## src/rtl/ps2_pkg.sv

```systemverilog
// ps2_pkg: shared definitions for the PS/2 Set-2 key decoder.
//   - prefix / control byte constants
//   - modifier scan codes
//   - prefix FSM state encoding
//   - decoded key event record
package ps2_pkg;

    localparam logic [7:0] PS2_EXT    = 8'hE0;
    localparam logic [7:0] PS2_BRK    = 8'hF0;
    localparam logic [7:0] PS2_BAT    = 8'hAA;
    localparam logic [7:0] PS2_ACK    = 8'hFA;
    localparam logic [7:0] PS2_ECHO   = 8'hEE;
    localparam logic [7:0] PS2_RESEND = 8'hFE;
    localparam logic [7:0] PS2_ERR0   = 8'h00;
    localparam logic [7:0] PS2_ERR1   = 8'hFF;

    localparam logic [7:0] LSHIFT = 8'h12;
    localparam logic [7:0] RSHIFT = 8'h59;
    localparam logic [7:0] CAPS   = 8'h58;

    typedef enum logic [1:0] {
        ST_IDLE    = 2'd0,
        ST_EXT     = 2'd1,
        ST_BRK     = 2'd2,
        ST_EXT_BRK = 2'd3
    } prefix_state_t;

    typedef struct packed {
        logic [7:0] code;
        logic       ext;
        logic       rel;
        logic [7:0] ascii;
    } key_event_t;

    // Keyboard status/error bytes that never belong to a key sequence.
    function automatic logic is_discard(input logic [7:0] b);
        return (b == PS2_ERR0) || (b == PS2_ERR1) || (b == PS2_BAT) ||
               (b == PS2_ACK)  || (b == PS2_ECHO) || (b == PS2_RESEND);
    endfunction

endpackage

```

## src/rtl/ps2_ascii_lut.sv

```systemverilog
// ps2_ascii_lut: combinational US-layout Set-2 scan code to ASCII map.
// Ports:
//   i_code  [7:0]  un-prefixed scan code
//   i_shift        either shift key held
//   i_caps         caps-lock toggle state
//   o_ascii [7:0]  translated character, 0x00 when the code is unmapped
module ps2_ascii_lut (
    input  logic [7:0] i_code,
    input  logic       i_shift,
    input  logic       i_caps,
    output logic [7:0] o_ascii
);

    logic [7:0] w_lower;    // lowercase letter, 0 if not a letter
    logic [7:0] w_base;     // unshifted glyph for non-letters
    logic [7:0] w_shifted;  // shifted glyph for non-letters

    always_comb begin
        w_lower = 8'h00;
        case (i_code)
            8'h1C: w_lower = 8'h61; 8'h32: w_lower = 8'h62; 8'h21: w_lower = 8'h63;
            8'h23: w_lower = 8'h64; 8'h24: w_lower = 8'h65; 8'h2B: w_lower = 8'h66;
            8'h34: w_lower = 8'h67; 8'h33: w_lower = 8'h68; 8'h43: w_lower = 8'h69;
            8'h3B: w_lower = 8'h6A; 8'h42: w_lower = 8'h6B; 8'h4B: w_lower = 8'h6C;
            8'h3A: w_lower = 8'h6D; 8'h31: w_lower = 8'h6E; 8'h44: w_lower = 8'h6F;
            8'h4D: w_lower = 8'h70; 8'h15: w_lower = 8'h71; 8'h2D: w_lower = 8'h72;
            8'h1B: w_lower = 8'h73; 8'h2C: w_lower = 8'h74; 8'h3C: w_lower = 8'h75;
            8'h2A: w_lower = 8'h76; 8'h1D: w_lower = 8'h77; 8'h22: w_lower = 8'h78;
            8'h35: w_lower = 8'h79; 8'h1A: w_lower = 8'h7A;
            default: w_lower = 8'h00;
        endcase
    end

    // Control keys carry the same value in both columns so shift has no effect.
    always_comb begin
        {w_base, w_shifted} = 16'h0000;
        case (i_code)
            8'h16: {w_base, w_shifted} = 16'h3121; 8'h1E: {w_base, w_shifted} = 16'h3240;
            8'h26: {w_base, w_shifted} = 16'h3323; 8'h25: {w_base, w_shifted} = 16'h3424;
            8'h2E: {w_base, w_shifted} = 16'h3525; 8'h36: {w_base, w_shifted} = 16'h365E;
            8'h3D: {w_base, w_shifted} = 16'h3726; 8'h3E: {w_base, w_shifted} = 16'h382A;
            8'h46: {w_base, w_shifted} = 16'h3928; 8'h45: {w_base, w_shifted} = 16'h3029;
            8'h0E: {w_base, w_shifted} = 16'h607E; 8'h4E: {w_base, w_shifted} = 16'h2D5F;
            8'h55: {w_base, w_shifted} = 16'h3D2B; 8'h54: {w_base, w_shifted} = 16'h5B7B;
            8'h5B: {w_base, w_shifted} = 16'h5D7D; 8'h5D: {w_base, w_shifted} = 16'h5C7C;
            8'h4C: {w_base, w_shifted} = 16'h3B3A; 8'h52: {w_base, w_shifted} = 16'h2722;
            8'h41: {w_base, w_shifted} = 16'h2C3C; 8'h49: {w_base, w_shifted} = 16'h2E3E;
            8'h4A: {w_base, w_shifted} = 16'h2F3F;
            8'h29: {w_base, w_shifted} = 16'h2020; 8'h5A: {w_base, w_shifted} = 16'h0D0D;
            8'h66: {w_base, w_shifted} = 16'h0808; 8'h0D: {w_base, w_shifted} = 16'h0909;
            8'h76: {w_base, w_shifted} = 16'h1B1B;
            default: {w_base, w_shifted} = 16'h0000;
        endcase
    end

    always_comb begin
        if (w_lower != 8'h00)
            o_ascii = (i_shift ^ i_caps) ? (w_lower - 8'h20) : w_lower;
        else
            o_ascii = i_shift ? w_shifted : w_base;
    end

endmodule

```

## src/rtl/ps2_key_decoder.sv

```systemverilog
// ps2_key_decoder: turns validated PS/2 Set-2 bytes into key events.
// Tracks E0/F0 prefixes, shift and caps-lock state, translates printable
// keys to ASCII and queues events in a first-word-fall-through FIFO.
// Ports:
//   clk, rst_n            clock, synchronous active-low reset
//   code_in, code_valid   byte stream from the receive stage
//   ev_valid/ev_ready     FIFO head handshake
//   ev_code/ext/release/ascii  head event fields (0 while empty)
//   shift_active, caps_lock    modifier state
//   overflow              sticky event-dropped flag
module ps2_key_decoder
    import ps2_pkg::*;
#(
    parameter int FIFO_DEPTH = 4
) (
    input  logic       clk,
    input  logic       rst_n,
    input  logic [7:0] code_in,
    input  logic       code_valid,
    output logic       ev_valid,
    input  logic       ev_ready,
    output logic [7:0] ev_code,
    output logic       ev_ext,
    output logic       ev_release,
    output logic [7:0] ev_ascii,
    output logic       shift_active,
    output logic       caps_lock,
    output logic       overflow
);

    localparam int PTR_W = $clog2(FIFO_DEPTH);
    localparam int CNT_W = PTR_W + 1;

    prefix_state_t r_state, w_state_next;
    logic          w_discard, w_emit, w_ext, w_rel;
    logic          r_lshift, r_rshift, r_caps, r_caps_held;
    logic          w_shift;
    logic [7:0]    w_lut_ascii;
    key_event_t    w_event, w_head;

    key_event_t       r_mem [FIFO_DEPTH];
    logic [PTR_W-1:0] r_wr_ptr, r_rd_ptr;
    logic [CNT_W-1:0] r_count;
    logic             r_overflow;
    logic             w_full, w_pop, w_push;

    assign w_discard = code_valid && is_discard(code_in);

    // Prefix FSM: state register
    always_ff @(posedge clk) begin
        if (!rst_n) r_state <= ST_IDLE;
        else        r_state <= w_state_next;
    end

    // Prefix FSM: next state
    always_comb begin
        w_state_next = r_state;
        if (w_discard) begin
            w_state_next = ST_IDLE;
        end else if (code_valid) begin
            case (r_state)
                ST_IDLE: begin
                    if (code_in == PS2_EXT)      w_state_next = ST_EXT;
                    else if (code_in == PS2_BRK) w_state_next = ST_BRK;
                    else                         w_state_next = ST_IDLE;
                end
                ST_EXT: begin
                    if (code_in == PS2_BRK)      w_state_next = ST_EXT_BRK;
                    else if (code_in == PS2_EXT) w_state_next = ST_EXT;
                    else                         w_state_next = ST_IDLE;
                end
                default: w_state_next = ST_IDLE;
            endcase
        end
    end

    // Prefix FSM: outputs (emit strobe and event flags)
    always_comb begin
        w_emit = 1'b0;
        w_ext  = 1'b0;
        w_rel  = 1'b0;
        if (code_valid && !w_discard) begin
            case (r_state)
                ST_IDLE: w_emit = (code_in != PS2_EXT) && (code_in != PS2_BRK);
                ST_EXT: begin
                    w_emit = (code_in != PS2_EXT) && (code_in != PS2_BRK);
                    w_ext  = 1'b1;
                end
                ST_BRK: begin
                    w_emit = 1'b1;
                    w_rel  = 1'b1;
                end
                default: begin
                    w_emit = 1'b1;
                    w_ext  = 1'b1;
                    w_rel  = 1'b1;
                end
            endcase
        end
    end

    // Modifiers: only non-extended codes count (E0 12 is not a shift key).
    // caps_held suppresses retoggling on typematic repeats of the caps key.
    always_ff @(posedge clk) begin
        if (!rst_n) begin
            r_lshift    <= 1'b0;
            r_rshift    <= 1'b0;
            r_caps      <= 1'b0;
            r_caps_held <= 1'b0;
        end else if (w_emit && !w_ext) begin
            case (code_in)
                LSHIFT: r_lshift <= !w_rel;
                RSHIFT: r_rshift <= !w_rel;
                CAPS: begin
                    if (w_rel) begin
                        r_caps_held <= 1'b0;
                    end else begin
                        if (!r_caps_held) r_caps <= !r_caps;
                        r_caps_held <= 1'b1;
                    end
                end
                default: ;
            endcase
        end
    end

    assign w_shift = r_lshift | r_rshift;

    // ASCII uses modifier state from before this byte.
    ps2_ascii_lut u_lut (
        .i_code  (code_in),
        .i_shift (w_shift),
        .i_caps  (r_caps),
        .o_ascii (w_lut_ascii)
    );

    always_comb begin
        w_event.code  = code_in;
        w_event.ext   = w_ext;
        w_event.rel   = w_rel;
        w_event.ascii = (w_ext || w_rel) ? 8'h00 : w_lut_ascii;
    end

    // Event FIFO; a pop frees a slot in the same cycle so push-while-full
    // with a pop is accepted.
    assign w_full = (r_count == CNT_W'(FIFO_DEPTH));
    assign w_pop  = (r_count != '0) && ev_ready;
    assign w_push = w_emit && (!w_full || w_pop);

    always_ff @(posedge clk) begin
        if (w_push) r_mem[r_wr_ptr] <= w_event;
    end

    always_ff @(posedge clk) begin
        if (!rst_n) begin
            r_wr_ptr   <= '0;
            r_rd_ptr   <= '0;
            r_count    <= '0;
            r_overflow <= 1'b0;
        end else begin
            if (w_push) r_wr_ptr <= r_wr_ptr + 1'b1;
            if (w_pop)  r_rd_ptr <= r_rd_ptr + 1'b1;
            case ({w_push, w_pop})
                2'b10:   r_count <= r_count + 1'b1;
                2'b01:   r_count <= r_count - 1'b1;
                default: r_count <= r_count;
            endcase
            if (w_emit && w_full && !w_pop) r_overflow <= 1'b1;
        end
    end

    // Head fields are masked while empty so stale storage never shows.
    assign w_head       = r_mem[r_rd_ptr];
    assign ev_valid     = (r_count != '0);
    assign ev_code      = ev_valid ? w_head.code  : 8'h00;
    assign ev_ext       = ev_valid ? w_head.ext   : 1'b0;
    assign ev_release   = ev_valid ? w_head.rel   : 1'b0;
    assign ev_ascii     = ev_valid ? w_head.ascii : 8'h00;
    assign shift_active = w_shift;
    assign caps_lock    = r_caps;
    assign overflow     = r_overflow;

endmodule

```

## config.mk

```make
export PLATFORM = ihp-sg13g2
export DESIGN_NAME = ps2_key_decoder
export DESIGN_NICKNAME = d
export VERILOG_FILES = /design/src/rtl/ps2_pkg.sv /design/src/rtl/ps2_ascii_lut.sv /design/src/rtl/ps2_key_decoder.sv
export SDC_FILE = /design/constraint.sdc
export NUM_CORES = 1
export LEC_CHECK = 0
export ABC_AREA = 1
export BUFFER_PORTS_ARGS = -buffer_cell sg13g2_buf_2
export CAP_MARGIN = 20
export CORE_MARGIN = 20
export CORE_UTILIZATION = 30
export DETAILED_ROUTE_END_ITERATION = 10
export HOLD_SLACK_MARGIN = 0.03
export PLACE_DENSITY_LB_ADDON = 0.12
export SYNTH_ARGS = -nofsm -noshare
export SYNTH_HDL_FRONTEND = slang
export SYNTH_SLANG_ARGS = --single-unit
```

## constraint.sdc

```tcl
create_clock -name clk -period 2.3 [get_ports clk]
set_input_delay 0.575 -clock clk [delete_from_list [all_inputs] [get_ports clk]]
set_output_delay 0.575 -clock clk [all_outputs]
set_load 0.005 [all_outputs]
```

== Yosys cells after proc, flatten, opt, wreduce, memory -nomap -nowiden ==
Memory sizes are Yosys's and may differ from the RTL's. A register that Yosys moved wholly into a read port is not among the register bits.
Index checks and enable logic that the tools add are counted.
Storage, ports and cells
  output and inout port bits: 22
  memory bits (read-only): 2688
  bits in writable memories: 72
  bits in latches: 0
  memories: 3
  input port bits: 12
  logic and storage cells: 99
  bits in registers: 14
Memory list
  (no name shown): words 128, width 14, read ports 1, clocked after memory_dff 0, write ports 0, line ps2_ascii_lut.sv:37  | case (i_code)
  (no name shown): words 128, width 7, read ports 1, clocked after memory_dff 0, write ports 0, line ps2_ascii_lut.sv:20  | case (i_code)
  r_mem: words 4, width 18, read ports 1, clocked after memory_dff 1, write ports 1, line ps2_key_decoder.sv:41  | key_event_t r_mem [FIFO_DEPTH];
Operators by class
  bitwise operators: 5
  multiply operators: 0
  shift operators: 0
  multiplexer cells: 27
  order comparisons: 0
  eq/ne operators: 17
  reductions and logical operators: 33
  div/mod/pow operators: 0
  add/subtract/negate cells: 5
Operators with widths (number)
  equality test 8 bit (second input constant): 7
  2-to-1 mux 8 bit: 7
  equality test 8 x 7 -> 1 bit (second input constant): 2
  2-to-1 mux 16 bit: 1
  inequality test 8 bit (second input constant): 2
  2-to-1 mux 1 bit: 12
  2-to-1 mux 2 bit: 5
  equality test 8 x 5 -> 1 bit (second input constant): 1
  logical AND 1 bit: 8
  zero test 8 bit: 1
  nonzero test 8 bit: 1
  subtractor 8 x 6 -> 8 bit (second input constant): 1
  logical OR 1 bit: 7
  zero test 1 bit: 6
  case mux 3 bit (2 select lines): 1
  AND reduction 2 bit: 3
  OR reduction 2 bit: 3
  adder 2 x 1 -> 2 bit (second input constant): 2
  equality test 2 x 1 -> 1 bit (second input constant): 2
  equality test 2 bit (second input constant): 2
  case mux 2 bit (2 select lines): 1
  AND reduction 4 bit: 1
  adder 3 x 1 -> 3 bit (second input constant): 1
  equality test 3 bit (second input constant): 1
  7 further kinds: 9

== Logic depth before layout (Yosys ltp) ==
Gate-level depths: netlist (run 1).
  depth in word-level cells: 13
  gate-level depth with buffers: 15

== Cells and area by module ==
A second synthesis (run 1) with hierarchy kept.
Unflattened totals
  cells, all modules: 804
  area total of the unflattened synthesis: 10857.3 µm²
By module, submodules not included
  ps2_key_decoder: cells each 541, times used 1, area each 8456.9 µm², sequential area each 4311.0 µm²
  ps2_ascii_lut: cells each 263, times used 1, area each 2400.4 µm², sequential area each 0.0 µm²

== Worst setup path before layout (run 1) ==
No wires, ideal clock.
  path type: input port to flip-flop
  from: input code_in[5]
  to: memory r_mem[3][14] (netlist name)
  data arrival time: 1.598 ns
  setup slack: 0.573 ns
  cell stages on the path: 13
  data required time: 2.171 ns
  library setup time: 0.129 ns
  cells stage by stage: buf_8 nand2_2 inv_4 nand2b_2 o21ai_1 nor2_2 inv_2 nor3_2 nand2_2 nor2_2 buf_8 buf_16 a21oi_1
Between the ends
  word-level cells in the longest chain between the ends: 13
  elaborated cells between the ends (all ways): 22
  those cells by class: eq/ne: 7; mux: 4; reduce/logical: 11
Ends and longest elaborated chain
  start: declaration: line ps2_key_decoder.sv:18  | input logic [7:0] code_in,
  equality test 8 bit or zero test 8 bit (tied branches): line ps2_pkg.sv:37  | return (b == PS2_ERR0) || (b == PS2_ERR1) || (b == PS2_BAT) ||
  logical OR 1 bit (3 in series): line ps2_pkg.sv:37
  logical OR 1 bit (2 in series): line ps2_pkg.sv:38  | (b == PS2_ACK) || (b == PS2_ECHO) || (b == PS2_RESEND);
  logical AND 1 bit: line ps2_key_decoder.sv:47  | assign w_discard = code_valid && is_discard(code_in);
  zero test 1 bit: line ps2_key_decoder.sv:82  | if (code_valid && !w_discard) begin
  logical AND 1 bit: line ps2_key_decoder.sv:82
  2-to-1 mux 1 bit (*): line ps2_key_decoder.sv:82
  logical AND 1 bit (*): line ps2_key_decoder.sv:148  | assign w_push = w_emit && (!w_full || w_pop);
  2-to-1 mux 1 bit (*): line ps2_key_decoder.sv:151  | if (w_push) r_mem[r_wr_ptr] <= w_event;
  2-to-1 mux 1 bit (implied by the code) (*): line ps2_key_decoder.sv:151
  end: declaration: line ps2_key_decoder.sv:41
Mark *: on every way between the ends. The rest lies on a longest branch, timed or not.

==> impl_results.md, run 1 <==
* CP bufs+invs at 4
* Seq/Total Area, Yosys at 40.4%
* Syn Inst Count at 761
* Setup TNS at 0 ps
* CTS Sinks at 84
* Syn Area/Cell at 13.4 um^2
* Antenna cell count at 0
* Failing checks: max-fanout violations
* Synth warn at 1
* Crit path capture type: output port
* H-tree levels at 4
* Die Ht at 224 um
* RR Startpoint: r_state[1]
* Worst path max stage delay at 240 ps
* Yosys top cell by area: dfrbpq_1
* LEAKAGE at 1.39 uW
* Starting DRT DRC Count at 236
* Fillers at 2,253
* Worst-Margin Slew at 314 ps
* Most common cell in the netlist: nand2_1
* Vias at 5,238
* Largest net degree at the start of global routing at 17
* Fin nets at 937
* PortBufs at 32
* Fraction of layout cells with a size suffix above 1 at 12.9%
* Post-DP HPWL at 18,100 um
* TritonRoute pass-1 iters at 4
* Peak supply drop at 5150 uV
* Slew Viols, Final at 0
* Pwr per Cell Area at 412 nW/um^2
* Post-synth top flop: dfrbpq_1
* Die area at 50,300 um^2
* Number of global-route vias before repair at 5,394
* Post-Layout Cell Count at 935
* WL/cell at 24.2 um
* Number of max-cap violations at 0
* Peak Freq at 492 MHz
* Outcome: complete, but fails checks
* CORE AREA at 33,400 um^2
* Synth top cells by count: 147 x nand2_1, 92 x a21oi_1, 84 x dfrbpq_1, 83 x nor2_1, 63 x inv_1
* Switching power at 1060 uW
* HP Start: r_mem[0][1]
* Worst slew margin at 87.5%
* Power Internal at 3790 uW
* Area grow syn2layout at 15.6%
* Post-layout util at 35.3%
* Antenna Nets Post-Route at 0
* Worst Skew at 6.88 ps
* # DRC at 0
* Crit Reg-Reg Endpoint: r_mem[1][6]
* Comb pwr share at 15.8%
* Starting density of the core at 30.5%
* Min-Delay Path Depth at 2
* Flop pwr share at 51.9%
* Crit path required time at 1730 ps
* Placed cells at 906
* Pwr Total at 4850 uW
* Hold_ws at 291 ps
* Die W at 224 um
* Clock buffer depth at 2
* Worst Hold End: r_mem[0][1]
* Worst R2R Setup Slack at 800 ps
* Top Ports at 34
* Fin. Hold Viols at 0
* Number of CTS-inserted buffers at 17
* Sw frac at 21.8%
* GRT Util Overall at 6.16%
* Clock Latency Late Sink at 310 ps
* Post-layout min period at 2030 ps
* Tap Count at 0
* Clock Root Buffer: buf_8
* CP max stage cell: dfrbpq_1
* Hold WC Path Type: reg -> reg
* RePlAce Congestion at 0.490
* Max-fanout violation count at 1
* Critical path type: reg -> out
* Mapped Area at 10,200 um^2
* Synth unique cells at 32
* Crit-path leading delay family: buffers and inverters
* Initial antenna violation count at 0
* Avg Vias per Cell at 5.60
* Clock Power Share at 32.3%
* Final Cycle Share at 88.4%
* Cell Rows at 48
* Final wirelength at 22,600 um
* Critical-path cell list: inv_1 > buf_1 > buf_1 > a21oi_1 > o21ai_1 > a21oi_1 > buf_2
* Synth Register Bits at 84
* Total gr overflow at 0
* Reg2Reg Depth at 12
* Worst Path Arrival at 1460 ps
* Post-cts gate resize count at 0
* Crit start category: flip-flop
* Share of the synthesized area in the top cell type at 40.4%
* Final setup vio count at 0
* CTS tree: built
* CP Max Fanout at 8
* Reg clk slew, reported paths at 30 ps
* RSZ-0062 raised after global routing: false
* Hold bufs inserted after CTS at 0
* Top post-synthesis cells by area: dfrbpq_1 40%, nand2_1 10%, a21oi_1 8.2%, nor2_1 5.9%, o21ai_1 5.5%
* Setup bufs post-CTS at 0
* First-pass GRT wire length at 35,200 um
[kinds of logic (layout without fill, tap and decap cells)]
group	after synthesis	count (layout)	share of synthesized area [%]
flops	84	84	40.4
xor+xnor	3	3	0.428
buf+inv	117	208	12.1
other cells	2	85	0.143
simple gates	386	386	31.2
compound gates	169	169	15.7
[flip-flops by register name, indices dropped and copies added, names as in the netlist, named ones only]
name,cells
r_wr_ptr,2
r_count,3
r_lshift,1
r_rd_ptr,2
overflow,1
r_mem,68
r_caps_held,1
r_state,2
r_rshift,1
caps_lock,1
[stage by stage]
step | cell area [um^2] | setup slack [ps]
after detailed placement | 11000 | 80.5
after CTS | 11800 | 238
after floorplan | 10800 | 573
after global placement | 11000 | 26.1
after global routing | 11800 | 117
final | 11800 | 266
[worst max path at each step]
stage                         to  depth (start not counted)  startpoint  slack, ps
floorplan           r_mem[3][14]                         13  code_in[5]        570
global route          ev_code[1]                          7   flip-flop        120
detailed placement   r_mem[0][1]                         13  code_in[7]         80
CTS                   ev_code[1]                          7   flip-flop        240
finish                ev_code[1]                          7   flip-flop        270
global placement     r_mem[0][1]                         13  code_in[7]         30
[layout by cell type (no fill, tap or decap), drive strengths merged]
cell type | synthesis | routed
nor2 | 100 | 100
nor3 | 18 | 18
buf | 39 | 118
nand2b | 37 | 37
inv | 78 | 90
nand3 | 57 | 57
and3 | 1 | 1
nand4 | 3 | 3
a22oi | 4 | 4
nor4 | 2 | 2
nand2 | 158 | 158
tielo | 1 | 1
xnor2 | 3 | 3
o21ai | 62 | 62
a21oi | 102 | 102
and2 | 3 | 3
nand3b | 1 | 1
tiehi | 1 | 84
nor2b | 6 | 6
a221oi | 1 | 1
dfrbpq | 84 | 84
[final cells by class]
| class | instances | area (um^2) | share of cell area, % |
|---|---|---|---|
| Clock buffer | 17 | 749 | 6.37 |
| Tie cell | 85 | 617 | 5.24 |
| Timing Repair Buffer | 101 | 931 | 7.91 |
| Sequential cell | 84 | 4120 | 35.0 |
| Clock inverter | 12 | 65.3 | 0.555 |
| Multi-Input combinational cell | 558 | 4820 | 41.0 |
| Inverter | 78 | 474 | 4.02 |
[layer usage]
| metal | vias to the layer above | track usage, % | routed length, um |
|---|---|---|---|
| Metal1 | 2777 | - | - |
| Metal5 | - | 0 | 13 |
| Metal2 | 2342 | 14.6 | 11500 |
| Metal3 | 117 | 10.3 | 10400 |
| Metal4 | 2 | 0.235 | 772 |
[power groups by stage]
stage               clock, uW  sequential (uW)  combinational (uW)
finish                   1570             2520                 768
global route             1660             2540                 881
CTS                      1590             2520                 783
detailed placement          0             2540                 779
global placement            0             2540                 783
floorplan                   0             2500                 558
[tightest hold or removal path, cell delays in order (launching register included)]
cell and delay, ps:
dfrbpq_1 180, nand2_1 40, nand2_1 40
(Power assumes the default switching activity.)
==> run 2: changes to the inputs <==
--- a/config.mk
+++ b/config.mk
@@ -13,6 +13,7 @@
 export DETAILED_ROUTE_END_ITERATION = 10
 export HOLD_SLACK_MARGIN = 0.03
 export PLACE_DENSITY_LB_ADDON = 0.12
+export RECOVER_POWER = 50
 export SYNTH_ARGS = -nofsm -noshare
 export SYNTH_HDL_FRONTEND = slang
 export SYNTH_SLANG_ARGS = --single-unit
==> run 2 against run 1 <==
The flow still finishes with violations (max-fanout violations). First-iteration DRC count grew 11%. Global-route usage did not move. Clock power hardly changed. Setup slack got worse by 10 ps. Largest cell class unchanged. Critical path depth increased by 6.
==> impl_results.md, run 2 (synthesized netlist as in run 1, its figures left out) <==
* Outcome: complete, but fails checks (unchanged)
* Failing checks: max-fanout violations (unchanged)
* CP Depth at 13 (was 7)
* Critical path type: in -> reg (was reg -> out)
* First-pass GRT wire length at 35,200 um (unchanged)
* Area grow syn2layout at 15.0% (was 15.6%)
* LEAKAGE at 1.39 uW (about the same)
* Antenna Nets Post-Route at 0 (unchanged)
* Slew Viols, Final at 0 (unchanged)
* Post-Layout Cell Count at 935 (unchanged)
* Leading cell type in the layout, fill and taps excluded: nand2_1 (unchanged)
* Worst Path Arrival at 2220 ps (was 1460 ps)
* Regs by FF count: r_mem: 68 flops, r_count: 3 flops (unchanged)
* Fin. Hold Viols at 0 (unchanged)
* Crit path capture type: flip-flop (was output port)
* RSZ-0062 raised after global routing: false (unchanged)
* Fin nets at 937 (unchanged)
* Number of global-route vias before repair at 5,394 (unchanged)
* Setup TNS at 0 ps (unchanged)
* Top Ports at 34 (unchanged)
* Max FFs per register at 68 (unchanged)
* Worst slew margin at 86.6% (was 87.5%)
* Largest Register: r_mem (unchanged)
* Min-Delay Path Depth at 2 (unchanged)
* HP Start: r_mem[0][5] (was r_mem[0][1])
* Hold_ws at 289 ps (was 291 ps)
* Reg clk slew, reported paths at 30 ps (about the same)
* H-tree levels at 4 (unchanged)
* Peak Freq at 489 MHz (was 492 MHz)
* GRT Util Overall at 6.16% (unchanged)
* Final setup vio count at 0 (unchanged)
* PortBufs at 32 (unchanged)
* Max-fanout violation count at 1 (unchanged)
* Crit start category: primary input (was flip-flop)
* TritonRoute pass-1 iters at 4 (unchanged)
* Post-layout util at 35.1% (was 35.3%)
* Clock Latency Late Sink at 310 ps (about the same)
* WL/cell at 24.2 um (about the same)
* Placed cells at 906 (unchanged)
* Worst Skew at 6.80 ps (was 6.88 ps)
* Post-layout min period at 2040 ps (was 2030 ps)
* Crit-path leading delay family: simple AND/OR/NAND/NOR gates (was buffers and inverters)
* Worst Hold End: r_mem[0][5] (was r_mem[0][1])
* Worst path max stage delay at 200 ps (was 240 ps)
* Pwr per Cell Area at 414 nW/um^2 (was 412 nW/um^2)
* PnR worst setup slack at 256 ps (was 266 ps)
* Critical-path cell list: buf_1 > nor2_1 > nand3_1 > o21ai_1 > nor2_1 > inv_2 > nor3_2 > nand2_2 > nor2_2 > buf_8 > buf_1 > nor2_1 > a21oi_2 (was inv_1 > buf_1 > buf_1 > a21oi_1 > o21ai_1 > a21oi_1 > buf_2)
* Crit path required time at 2480 ps (was 1730 ps)
* CP bufs+invs at 4 (unchanged)
* Cell Rows at 48 (unchanged)
* Crit Reg-Reg Endpoint: r_mem[0][11] (was r_mem[1][6])
* Pre-CTS setup slack at 80.5 ps (unchanged)
* Hold bufs inserted after CTS at 0 (unchanged)
* Vias at 5,219 (was 5,238)
* Peak supply drop at 10,900 uV (was 5150 uV)
* Most used cell, CP: nor2_1
* Die Ht at 224 um (unchanged)
* Final wirelength at 22,600 um (about the same)
* Final Cycle Share at 88.9% (was 88.4%)
* Most frequent cells in the layout: 147 x nand2_1, 92 x a21oi_1, 88 x nor2_1 (was 147 x nand2_1, 92 x a21oi_1, 84 x dfrbpq_1, 84 x tiehi, 83 x nor2_1)
* Post-cts gate resize count at 0 (unchanged)
* Hold WC Path Type: reg -> reg (unchanged)
* # DRC at 0 (unchanged)
* Starting DRT DRC Count at 261 (was 236)
* Tap Count at 0 (unchanged)
* Worst-Margin Slew at 335 ps (was 314 ps)
* Clock buffer depth at 2 (unchanged)
* Reg2Reg Depth at 12 (unchanged)
* Largest net degree at the start of global routing at 17 (unchanged)
* Die W at 224 um (unchanged)
* Avg Vias per Cell at 5.58 (was 5.60)
* CP max stage cell: nor2_1 (was dfrbpq_1)
* Die area at 50,300 um^2 (unchanged)
* Initial antenna violation count at 0 (unchanged)
* CTS Sinks at 84 (unchanged)
* Worst R2R Setup Slack at 710 ps (was 800 ps)
* Setup bufs post-CTS at 0 (unchanged)
* Number of CTS-inserted buffers at 17 (unchanged)
* RePlAce Congestion at 0.490 (unchanged)
* Number of max-cap violations at 0 (unchanged)
* CTS tree: built (unchanged)
* Clock Root Buffer: buf_8 (unchanged)
* Antenna cell count at 0 (unchanged)
* CP Max Fanout at 8 (unchanged)
* CORE AREA at 33,400 um^2 (unchanged)
* RR Startpoint: r_state[1] (unchanged)
* Post-DP HPWL at 18,100 um (unchanged)
* Total gr overflow at 0 (unchanged)
* Starting density of the core at 30.5% (unchanged)
* Fraction of layout cells with a size suffix above 1 at 11.2% (was 12.9%)
run 2: cell count changes in the layout (fill, tap and decap cells not counted):
cell    delta
buf_8      -2
inv_1      +2
nor2_2     -5
buf_2      -7
buf_1      +9
inv_2      -2
nor2_1     +5
run 2: final cells by class:
type | instances | area, um^2
flip-flops and latches | 84 | 4120
clock buffers | 17 | 749
fillers | 2262 | 21700
multi-input cells | 558 | 4800
clock inverters | 12 | 65.3
inverters | 78 | 470
repair buffers | 101 | 885
tie cells | 85 | 617
run 2: how the worst max path moves through the flow:
stage / start / to / slack (ps)
final: code_in[2] / r_mem[0][11] / 260
after CTS: flip-flop / ev_code[1] / 240
after detailed placement: code_in[7] / r_mem[0][1] / 80
after global placement: code_in[7] / r_mem[0][1] / 30
after global routing: code_in[2] / r_mem[3][17] / 70
after floorplan: code_in[5] / r_mem[3][14] / 570
run 2: metal layers:
metal,global-route usage [%],up-vias,share of wire [%],wire length (um)
Metal4,0.235,4,2.9,654
Metal5,0,-,0.31,71
Metal2,14.6,2329,51,11600
Metal3,10.3,111,45,10300
Metal1,-,2775,-,-
run 2: worst reg2reg max path, delay by kind of cell, from the launching register on:
family | cells | stage delay, ps
simple gates | 6 | 730
buf+inv | 4 | 420
flops | 1 | 170
compound gates | 2 | 150
run 2: through the flow:
| stage | total power (uW) | cell area [um^2] |
|---|---|---|
| after floorplan | 3060 | 10800 |
| after global placement | 3320 | 11000 |
| after detailed placement | 3320 | 11000 |
| after CTS | 4900 | 11800 |
| after global routing | 5080 | 11700 |
| final | 4840 | 11700 |
run 2: report_power, final:
| group | internal, uW | total [uW] | switching (uW) |
|---|---|---|---|
| sequential | 2420 | 2520 | 99.1 |
| combinational | 312 | 762 | 450 |
| clock | 1060 | 1560 | 505 |
==> run 3: changes to the inputs <==
--- a/config.mk
+++ b/config.mk
@@ -10,6 +10,7 @@
 export CAP_MARGIN = 20
 export CORE_MARGIN = 20
 export CORE_UTILIZATION = 30
+export CTS_BUF_LIST = sg13g2_buf_16
 export DETAILED_ROUTE_END_ITERATION = 10
 export HOLD_SLACK_MARGIN = 0.03
 export PLACE_DENSITY_LB_ADDON = 0.12
==> run 3 against run 2 <==
The run still ends with max-fanout violations unresolved. First-iteration DRC count fell by 13%. Cell area grew 0.25%. Global-route usage barely moved. Critical path type unchanged. Critical endpoint is now r_mem[3][3]. Largest cell class unchanged.
==> impl_results.md, run 3 (synthesized netlist as in run 1, its figures left out) <==
* Final Cycle Share at 88.7% (was 88.9%)
* Fillers at 2,260 (was 2,262)
* Vias at 5,211 (was 5,219)
* Reg2Reg Depth at 12 (unchanged)
* H-tree levels at 4 (unchanged)
* Die Ht at 224 um (unchanged)
* Setup bufs post-CTS at 0 (unchanged)
* Peak Freq at 490 MHz (was 489 MHz)
* Reg clk slew, reported paths at 20 ps (was 30 ps)
* Die area at 50,300 um^2 (unchanged)
* Failing checks: max-fanout violations (unchanged)
* Worst setup path endpoint: r_mem[3][3] (was r_mem[0][11])
* Slew Viols, Final at 0 (unchanged)
* Most frequent cells in the layout: 147 x nand2_1, 92 x a21oi_1, 88 x nor2_1 (unchanged)
* Clock Latency Late Sink at 220 ps (was 310 ps)
* LEAKAGE at 1.39 uW (about the same)
* Initial antenna violation count at 0 (unchanged)
* Regs by FF count: r_mem: 68 flops, r_count: 3 flops (unchanged)
* Fin nets at 937 (unchanged)
* Antenna cell count at 0 (unchanged)
* Number of CTS-inserted buffers at 17 (unchanged)
* Cell Rows at 48 (unchanged)
* Die W at 224 um (unchanged)
* Worst path max stage delay at 280 ps (was 200 ps)
* Worst-Margin Slew at 321 ps (was 335 ps)
* Crit path capture type: flip-flop (unchanged)
* Peak supply drop at 18,500 uV (was 10,900 uV)
* Clock Root Buffer: buf_16 (was buf_8)
* First-pass GRT wire length at 35,200 um (about the same)
* Top Ports at 34 (unchanged)
* Largest Register: r_mem (unchanged)
* Crit Reg-Reg Endpoint: r_mem[0][11] (unchanged)
* Post-cts gate resize count at 0 (unchanged)
* Avg Vias per Cell at 5.57 (was 5.58)
* CP Max Fanout at 6 (was 8)
* Clock buffer depth at 2 (unchanged)
* Hold bufs inserted after CTS at 0 (unchanged)
* Number of max-cap violations at 0 (unchanged)
* RSZ-0062 raised after global routing: false (unchanged)
* CTS Sinks at 84 (unchanged)
* Critical Path Start: code_in[3] (was code_in[2])
* Area grow syn2layout at 15.2% (was 15.0%)
* Starting density of the core at 30.5% (unchanged)
* Worst R2R Setup Slack at 700 ps (was 710 ps)
* Pwr Total at 4860 uW (was 4840 uW)
* RePlAce Congestion at 0.490 (unchanged)
* Crit path required time at 2400 ps (was 2480 ps)
* Final wirelength at 22,600 um (about the same)
* Pwr per Cell Area at 415 nW/um^2 (was 414 nW/um^2)
* Critical-path cell list: buf_2 > nor2_1 > nand2_1 > nor3_1 > nor2_1 > nand2b_2 > nor2_1 > nand2_2 > nor2_1 > nor2_1 > buf_1 > nand3_1 > nand2_1 (was buf_1 > nor2_1 > nand3_1 > o21ai_1 > nor2_1 > inv_2 > nor3_2 > nand2_2 > nor2_2 > buf_8 > buf_1 > nor2_1 > a21oi_2)
* WL/cell at 24.1 um (was 24.2 um)
* Hold WC Path Type: reg -> reg (unchanged)
* Post-layout min period at 2040 ps (about the same)
* Leading cell type in the layout, fill and taps excluded: nand2_1 (unchanged)
* CTS tree: built (unchanged)
* Critical path type: in -> reg (unchanged)
* Outcome: complete, but fails checks (unchanged)
* Fin. Hold Viols at 0 (unchanged)
* CP max stage cell: nor2_1 (unchanged)
* Max FFs per register at 68 (unchanged)
* Worst slew margin at 87.2% (was 86.6%)
* Tap Count at 0 (unchanged)
* Max-fanout violation count at 1 (unchanged)
* PortBufs at 32 (unchanged)
* Register area at 4120 um^2 (unchanged)
* RR Startpoint: r_state[1] (unchanged)
* # DRC at 0 (unchanged)
* Antenna Nets Post-Route at 0 (unchanged)
* Worst Skew at 5.29 ps (was 6.80 ps)
* Worst Path Arrival at 2140 ps (was 2220 ps)
* Most used cell, CP: nor2_1 (unchanged)
* Fraction of layout cells with a size suffix above 1 at 10.8% (was 11.2%)
* Largest net degree at the start of global routing at 17 (unchanged)
* CORE AREA at 33,400 um^2 (unchanged)
* Total gr overflow at 0 (unchanged)
* TritonRoute pass-1 iters at 4 (unchanged)
* Crit start category: primary input (unchanged)
* Post-DP HPWL at 18,100 um (unchanged)
* GRT Util Overall at 6.15% (was 6.16%)
* Multi-input gate area at 4800 um^2 (unchanged)
* Starting DRT DRC Count at 226 (was 261)
* Number of global-route vias before repair at 5,393 (was 5,394)
* Final setup vio count at 0 (unchanged)
* Setup TNS at 0 ps (unchanged)
-- run 3: cell types whose count changed in the layout (fill, tap and decap cells not counted) --
cell / change
inv_2: +1
buf_16: +1
buf_1: +5
buf_2: -6
inv_1: -1
-- run 3: layout make-up --
cell class,count,share of cell area [%]
tie,85,5.26
timing repair buffer,101,7.59
multi-input combinational,558,40.9
clock buffer,17,6.57
inverter,78,4.02
clock inverter,12,0.557
sequential,84,35.1
-- run 3: worst min path at each step --
stage                startpoint           to  slack, ps  cells after the start
floorplan              r_lshift     r_lshift        270                      2
global placement    r_mem[0][5]  r_mem[0][5]        280                      2
detailed placement  r_mem[0][3]  r_mem[0][3]        280                      2
CTS                 r_mem[0][5]  r_mem[0][5]        290                      2
global route        r_mem[0][5]  r_mem[0][5]        300                      2
finish              r_mem[0][1]  r_mem[0][1]        290                      2
-- run 3: where the power goes --
part           switching, uW  total (uW)  internal, uW
combinational            451         757           306
sequential              98.9        2520          2420
clock                    504        1590          1080
-- run 3: per-stage QoR --
| step | cell area [um^2] | instances | hold WS (ps) | setup slack [ps] | util [%] |
|---|---|---|---|---|---|
| finish | 11700 | 935 | 290 | 259 | 35.2 |
| global route | 11700 | 935 | 301 | 110 | 35.2 |
| CTS | 11800 | 935 | 292 | 321 | 35.4 |
| detailed placement | 11000 | 906 | 285 | 80.5 | 32.8 |
| global placement | 11000 | 906 | 284 | 26.1 | 32.8 |
| floorplan | 10800 | 844 | 269 | 573 | - |
-- run 3: layer usage --
| metal | track usage [%] | routed length [um] | vias up |
|---|---|---|---|
| Metal4 | 0.235 | 684 | 6 |
| Metal3 | 10.2 | 10300 | 99 |
| Metal1 | - | - | 2775 |
| Metal2 | 14.6 | 11500 | 2331 |
| Metal5 | 0 | 49 | - |
-- run 3: critical path: cells and delay by family --
family / cells / cell delay, ps
simple gates: 11 / 1260
buf+inv: 2 / 300
